## config.mk

```make
export PLATFORM = ihp-sg13g2
export DESIGN_NAME = add_seq_ctrl
export DESIGN_NICKNAME = d
export VERILOG_FILES = /design/src/rtl/add_seq_ctrl_pkg.sv /design/src/rtl/add_seq_ctrl_add2b.sv /design/src/rtl/add_seq_ctrl.sv
export SDC_FILE = /design/constraint.sdc
export NUM_CORES = 1
export LEC_CHECK = 0
export BUFFER_PORTS_ARGS = -buffer_cell sg13g2_buf_2
export CAP_MARGIN = 15
export CORE_UTILIZATION = 30
export CTS_BUF_LIST = sg13g2_buf_2 sg13g2_buf_4 sg13g2_buf_8
export CTS_CLUSTER_DIAMETER = 40
export DETAILED_ROUTE_END_ITERATION = 12
export PLACE_DENSITY = 0.59
export SLEW_MARGIN = 20
export SYNTH_ARGS = -nofsm -noshare
export SYNTH_HDL_FRONTEND = slang
export SYNTH_SLANG_ARGS = --single-unit
export TNS_END_PERCENT = 100
```

## constraint.sdc

```tcl
create_clock -name clk -period 1 [get_ports clk]
set_input_delay 0.2 -clock clk [delete_from_list [all_inputs] [get_ports clk]]
set_output_delay 0.2 -clock clk [all_outputs]
set_load 0.02 [all_outputs]
```

## src/rtl/add_seq_ctrl_pkg.sv

```systemverilog
// Shared types and helpers for the 2-bit-per-clock add sequencer.
package add_seq_ctrl_pkg;

   typedef enum logic [1:0] {
      ST_IDLE = 2'd0,
      ST_RUN  = 2'd1,
      ST_DONE = 2'd2
   } state_t;

   // Slice counter width: enough to count WIDTH/2 slices, never narrower than 1 bit.
   function automatic int cnt_width(input int width);
      return (width / 2 > 1) ? $clog2(width / 2) : 1;
   endfunction

endpackage

```

## src/rtl/add_seq_ctrl_add2b.sv

```systemverilog
// 2-bit ripple-carry adder slice built from two full-adder cells.

module fac (
   input  logic a,
   input  logic b,
   input  logic ci,
   output logic s,
   output logic co
);

   assign s  = a ^ b ^ ci;
   assign co = (a & b) | (a & ci) | (b & ci);

endmodule

module add2b (
   input  logic [1:0] x,
   input  logic [1:0] y,
   input  logic       ci,
   output logic [1:0] s,
   output logic       co
);

   logic c_mid;

   fac u_fac0 (.a(x[0]), .b(y[0]), .ci(ci),    .s(s[0]), .co(c_mid));
   fac u_fac1 (.a(x[1]), .b(y[1]), .ci(c_mid), .s(s[1]), .co(co));

endmodule

```

## src/rtl/add_seq_ctrl.sv

```systemverilog
// Multi-cycle WIDTH-bit adder: feeds operand pairs LSB-first through one add2b
// slice, carry registered between slices, with a start/ready/done handshake.
//
//  state   | meaning
//  --------+----------------------------------------------------------
//  ST_IDLE | ready=1, waiting for start; operands sampled on start
//  ST_RUN  | one 2-bit slice per clock, WIDTH/2 clocks
//  ST_DONE | done=1 for one cycle, sum/co final; back to ST_IDLE

module add_seq_ctrl
   import add_seq_ctrl_pkg::*;
#(
   parameter int WIDTH = 8
) (
   input  logic             clk,
   input  logic             rst_n,
   input  logic             start,
   input  logic [WIDTH-1:0] a,
   input  logic [WIDTH-1:0] b,
   input  logic             ci,
   output logic             ready,
   output logic             busy,
   output logic             done,
   output logic [WIDTH-1:0] sum,
   output logic             co
);

   localparam int            CW       = cnt_width(WIDTH);
   localparam logic [CW-1:0] CNT_LAST = CW'(WIDTH / 2 - 1);

   if ((WIDTH % 2) != 0 || WIDTH < 2) begin : g_bad_width
      $error("add_seq_ctrl: WIDTH must be even and >= 2");
   end

   state_t           state, state_nx;
   logic [WIDTH-1:0] a_sh, b_sh, sum_nx;
   logic             c_reg;
   logic [CW-1:0]    cnt;
   logic [1:0]       slice_sum;
   logic             slice_co;
   logic             last_slice;

   add2b u_add2b (
      .x  (a_sh[1:0]),
      .y  (b_sh[1:0]),
      .ci (c_reg),
      .s  (slice_sum),
      .co (slice_co)
   );

   // New slice result enters at the MSB end; after WIDTH/2 shifts the word is aligned.
   if (WIDTH > 2) begin : g_sum_wide
      assign sum_nx = {slice_sum, sum[WIDTH-1:2]};
   end else begin : g_sum_narrow
      assign sum_nx = slice_sum;
   end

   assign last_slice = (cnt == CNT_LAST);

   // State, slice counter, operand shifters, carry and result registers.
   always_ff @(posedge clk or negedge rst_n) begin
      if (!rst_n) begin
         state <= ST_IDLE;
         a_sh  <= '0;
         b_sh  <= '0;
         c_reg <= 1'b0;
         cnt   <= '0;
         sum   <= '0;
         co    <= 1'b0;
      end else begin
         state <= state_nx;
         case (state)
            ST_IDLE: begin
               if (start) begin
                  a_sh  <= a;
                  b_sh  <= b;
                  c_reg <= ci;
                  cnt   <= '0;
                  sum   <= '0;
                  co    <= 1'b0;
               end
            end
            ST_RUN: begin
               a_sh  <= a_sh >> 2;
               b_sh  <= b_sh >> 2;
               sum   <= sum_nx;
               c_reg <= slice_co;
               if (last_slice) begin
                  co <= slice_co;
               end else begin
                  cnt <= cnt + 1'b1;
               end
            end
            default: ;
         endcase
      end
   end

   // Next-state and handshake outputs decoded from state.
   always_comb begin
      state_nx = state;
      ready    = 1'b0;
      busy     = 1'b0;
      done     = 1'b0;
      case (state)
         ST_IDLE: begin
            ready = 1'b1;
            if (start) state_nx = ST_RUN;
         end
         ST_RUN: begin
            busy = 1'b1;
            if (last_slice) state_nx = ST_DONE;
         end
         ST_DONE: begin
            done     = 1'b1;
            state_nx = ST_IDLE;
         end
         default: state_nx = ST_IDLE;
      endcase
   end

endmodule
```

==> flow_summary.toml, run 1 <==
[worst_hold_path]
min_from = "a[7]"
hold_class = "primary input to register"
worstHoldPathCells = 3

[placement]
finalWeightedCongestion = 0.475
place_area_mm2 = 0.00288
place_inst = 190
dp_slack_ps = 92.4
port_buffers = 31
dp_hpwl_um = 3660

[final_layout]
layout-drive-gt1-share_pct = 26.3
stdcell_area_mm2 = 0.00309
top_regs = "a_sh x8, b_sh x8, sum x8"
final_nets = 225
fill_cells = 552
area_growth_pct = 19.4
antennaDiodeCount = 0
final_common_cell = "buf_2"
final_cell_mix = "buf_2, dfrbpq_1, a21oi_1, o21ai_1, nand2_1"
postLayoutCoreUtil_pct = 36.9
stdcell_count = 205

[drt]
viasPerCell = 5.83
routed_wl_um = 4890
ant_nets = 0
vias = 1196
drt_iter0_drc = 54
dr.pass1.iters = 4
drc = 0
post_drt_wl_per_cell_um = 23.8

[floorplan]
dieArea_mm2 = 0.0163
ios = 32
die_width_um = 128
rows = 24
tap_cells = 0
start_util_pct = 30.9
die_h_um = 128
coreArea_mm2 = 0.00836

[pwr]
vdd_drop_max_v = 0.0220
p_seq_share_pct = 51.5
pwr-share-comb_pct = 36.1
clkPwrFrac_pct = 12.4
total_power_mw = 4.99
p_leak_nw = 344
p_int_mw = 3.51
p_sw_mw = 1.48
p_sw_share_pct = 29.6
pwr_density_cell_mw_per_mm2 = 1620

[cts]
cts_buffer_depth = 2
insertion_delay_ps = 220
numCtsBuffers = 9
cts_sinks = 30
clk_pin_slew_ps = 40
cts_tree = "built"
htree_levels = 3
clk_root_buffer_cell = "buf_4"

[grt]
grt_use_total_pct = 4.47
grt_pass1_vias = 1243
grt_max_degree = 9
grt_pass1_wl_um = 7680
antenna_found_initial = 0
gr-total-overflow = 0

[synth]
synth_cells = 149
synth_cell_types = 21
yosysWarningCount = 1
syn_area_mm2 = 0.00259
syn_nets = 169
avgSynthCellArea_um2 = 17.4
ys_ff_latch = 30
ys_seq_area_share_pct = 56.9

[sta]
whs_ps = 152
setup_violations = 0
drv_slew = 0
period_needed_ps = 931
fin_ws_ps = 69.3
tightest_slew_ps = 213
period_share_pct = 93.1
skew_ps = 3.57
hold_violations = 0
clock.fmax_ghz = 1.07
rsz0062_at_grt = "no"
tns_ps = 0
maxSlewHeadroom_pct = 91.5
drv_fanout = 0

[setup_path]
worstReg2RegStart = "state[1]$_DFFE_PN0P_"
worstSetupPathType = "register to primary output"
crit_slowest_cell = "dfrbpq_2"
critPathLaunchType = "register"
r2r_cells = 7
critPathRequiredTime_ps = 800
cp_max_fo = 8
cp-end-kind = "primary output"
cp_common_cell = "buf_8"
cp-startpoint = "state[1]$_DFFE_PN0P_"
cp.arrival_ps = 730
path_cells = "nand2b_2 > inv_4 > buf_8 > buf_8"
max_stage_delay_ps = 190

[outcome]
status = "completed"

[run]
cap_violations = 0
-- critical path, delay by kind of cell, from the launching register on --
family / cells / cell delay (ps)
buffers and inverters: 3 / 190
DFF: 1 / 190
and+or+nand+nor: 1 / 130
-- cells in the mapped netlist, drive strengths merged --
library cell  count  area, um^2
dfrbpq           30        1470
buf               9         160
or2               1        9.07
a21oi            18         163
xnor2             2        29.0
and3              1        12.7
and2             13         118
nor2              6        43.5
nor2b             1        9.07
nand3             3        27.2
nand2            17         123
xor2              1        14.5
inv              15        87.1
o21ai            17         154
nand2b            2        23.6
a22oi            13         141
-- kinds of logic (layout without fill, tap and decap cells) --
logic type | Yosys count | in the layout | synth area share, %
XOR/XNOR | 3 | 3 | 1.68
AO/OA/AOI/OAI | 48 | 48 | 17.7
buffers and inverters | 24 | 80 | 9.55
AND/OR/NAND/NOR | 44 | 44 | 14.2
flip-flops | 30 | 30 | 56.9
-- repair_timing --
item                                    CTS  global route
gates cloned                              0             0
hold buffers                              0             0
setup buffers                             3             1
gates resized for setup                   4             4
endpoints found under the setup margin    1            16
-- layer usage --
layer   track usage [%]  wire [um]
Metal5                0          0
Metal4                0         53
Metal3             7.38       2240
Metal2             10.9       2590
-- final cells by class --
class / count / area, um^2 / area share (%)
clock inverters: 2 / 10.9 / 0.353
repair buffers: 54 / 515 / 16.7
inverters: 15 / 88.9 / 2.88
clock buffers: 9 / 131 / 4.23
flip-flops and latches: 30 / 1470 / 47.7
multi-input cells: 95 / 869 / 28.2
-- power by group through the flow --
stage	registers [mW]	clock network, mW	logic, mW
2_1_floorplan	2.61	0	1.24
3_3_place_gp	2.59	0	1.63
3_5_place_dp	2.59	0	1.64
4_1_cts	2.57	0.630	1.79
5_1_grt	2.62	0.680	2.00
6_report	2.57	0.619	1.80
-- path summary, 6_finish.rpt --
| path | to | slack, ps |
|---|---|---|
| setup / recovery | busy | 70 |
| setup reg to reg | a_sh[3]$_DFFE_PN0P_ | 90 |
| hold reg to reg | a_sh[5]$_DFFE_PN0P_ | 280 |
| max in group asynchronous | b_sh[1]$_DFFE_PN0P_ | 500 |
| min in group asynchronous | sum[5]$_DFFE_PN0P_ | 210 |
| hold / removal | a_sh[7]$_DFFE_PN0P_ | 150 |
Note: power is estimated with default switching activity, not from simulation.
==> run 2, diff against run 1 <==
==> constraint.sdc (replaced) <==
create_clock -name clk -period 1.1 [get_ports clk]
set_input_delay 0.22 -clock clk [delete_from_list [all_inputs] [get_ports clk]]
set_output_delay 0.22 -clock clk [all_outputs]
set_load 0.02 [all_outputs]
==> flow_summary.toml, run 2 (synthesized netlist as in run 1, its figures left out) <==
[outcome]
status = "completed"

[floorplan]
coreArea_mm2 = 0.00836
tap_cells = 0
die_h_um = 128
rows = 24
dieArea_mm2 = 0.0163
ios = 32
die_width_um = 128
start_util_pct = 30.9

[pwr]
p_int_mw = 3.15
p_sw_mw = 1.31
pwr_density_cell_mw_per_mm2 = 1450
pwr-share-comb_pct = 34.7
p_leak_nw = 344
p_sw_share_pct = 29.4
p_seq_share_pct = 52.7
vdd_drop_max_v = 0.00671
clkPwrFrac_pct = 12.6

[drt]
post_drt_wl_per_cell_um = 23.0
drc = 0
vias = 1119
routed_wl_um = 4670
drt_iter0_drc = 33
viasPerCell = 5.51
ant_nets = 0
dr.pass1.iters = 4

[grt]
grt_pass1_wl_um = 7420
gr-total-overflow = 0
grt_pass1_vias = 1225
antenna_found_initial = 0
grt_use_total_pct = 4.31
grt_max_degree = 9

[setup_path]
worstReg2RegStart = "state[1]$_DFFE_PN0P_"
critical_path.endpoint = "busy"
r2r_cells = 5
critPathRequiredTime_ps = 880
critPathLaunchType = "register"
cp-end-kind = "primary output"
worstSetupPathType = "register to primary output"
cp-startpoint = "state[1]$_DFFE_PN0P_"
cp.arrival_ps = 780
cp_max_fo = 8
r2r_setup_slack_ps = 160
rr_endpoint = "b_sh[2]$_DFFE_PN0P_"

[sta]
skew_ps = 7.15
rsz0062_at_grt = "no"
tightest_slew_ps = 248
period_share_pct = 91.3
drv_fanout = 0
tns_ps = 0
maxSlewHeadroom_pct = 90.1
period_needed_ps = 1000
hold_violations = 0
drv_slew = 0
setup_violations = 0
clock.fmax_ghz = 0.996

[cts]
cts_buffer_depth = 2
clk_root_buffer_cell = "buf_4"
insertion_delay_ps = 220
cts_tree = "built"
cts_sinks = 30
numCtsBuffers = 9
clk_pin_slew_ps = 40
htree_levels = 3

[final_layout]
final_common_cell = "buf_2"
fill_cells = 550
multiInputGateArea_um2 = 869
final_cell_mix = "buf_2, dfrbpq_1, a21oi_1, o21ai_1, nand2_1"
postLayoutCoreUtil_pct = 36.7
antennaDiodeCount = 0
top_regs = "a_sh x8, b_sh x8, sum x8"
layout-drive-gt1-share_pct = 24.1
final_nets = 223
regArea_mm2 = 0.00147
area_growth_pct = 18.8

[run]
cap_violations = 0

[placement]
finalWeightedCongestion = 0.486
dp_hpwl_um = 3590
port_buffers = 31

[worst_hold_path]
hold_class = "primary input to register"
==> run 2: worst max-delay path, stage by stage (launching register included) <==
cell and delay [ps]:
dfrbpq_2 210, nand2b_2 140, inv_4 50, buf_8 90, buf_8 70
==> run 2: cell type report <==
class | instances | area share (%)
flip-flops and latches | 30 | 48.0
multi-input cells | 95 | 28.3
repair buffers | 52 | 16.3
clock buffers | 9 | 4.25
inverters | 15 | 2.84
clock inverters | 2 | 0.354
==> run 2: metrics by stage <==
stage	hold WS [ps]	instances	cell area (um^2)	total power, mW	setup WS (ps)
after floorplan	262	149	2590	3.50	258
after global placement	270	191	2890	3.82	121
after detailed placement	277	191	2890	3.84	109
final	176	203	3070	4.47	96.2
after CTS	164	203	3050	4.44	8.37
after global routing	164	203	3070	4.79	10.2
==> run 2: how the worst min path moves through the flow <==
stage                              startpoint                  end  cells after the start
after global routing                     b[6]  b_sh[6]$_DFFE_PN0P_                      3
final                                    b[7]  b_sh[7]$_DFFE_PN0P_                      3
after detailed placement  a_sh[3]$_DFFE_PN0P_  a_sh[3]$_DFFE_PN0P_                      2
after global placement    a_sh[3]$_DFFE_PN0P_  a_sh[3]$_DFFE_PN0P_                      2
after floorplan           a_sh[2]$_DFFE_PN0P_  a_sh[2]$_DFFE_PN0P_                      2
after CTS                                b[7]  b_sh[7]$_DFFE_PN0P_                      3
==> run 2: power groups by stage <==
stage	logic (mW)	registers (mW)	clock network, mW
4_1_cts	1.51	2.36	0.580
3_3_place_gp	1.46	2.36	0
5_1_grt	1.76	2.39	0.638
3_5_place_dp	1.47	2.37	0
2_1_floorplan	1.13	2.38	0
6_report	1.55	2.35	0.563
==> run 2: what timing repair did <==
action	in CTS	in global routing
setup endpoints to repair	1	1
setup buffers	1	0
hold buffers	0	0
gates resized for setup	3	2
hold endpoints to repair	0	0
==> run 2: layer usage <==
layer | wire [um] | vias up | global-route usage (%)
Metal1 | - | 629 | -
Metal2 | 2500 | 490 | 10.3
Metal3 | 2170 | 0 | 7.24
Metal4 | 0 | 0 | 0
Metal5 | 0 | - | 0
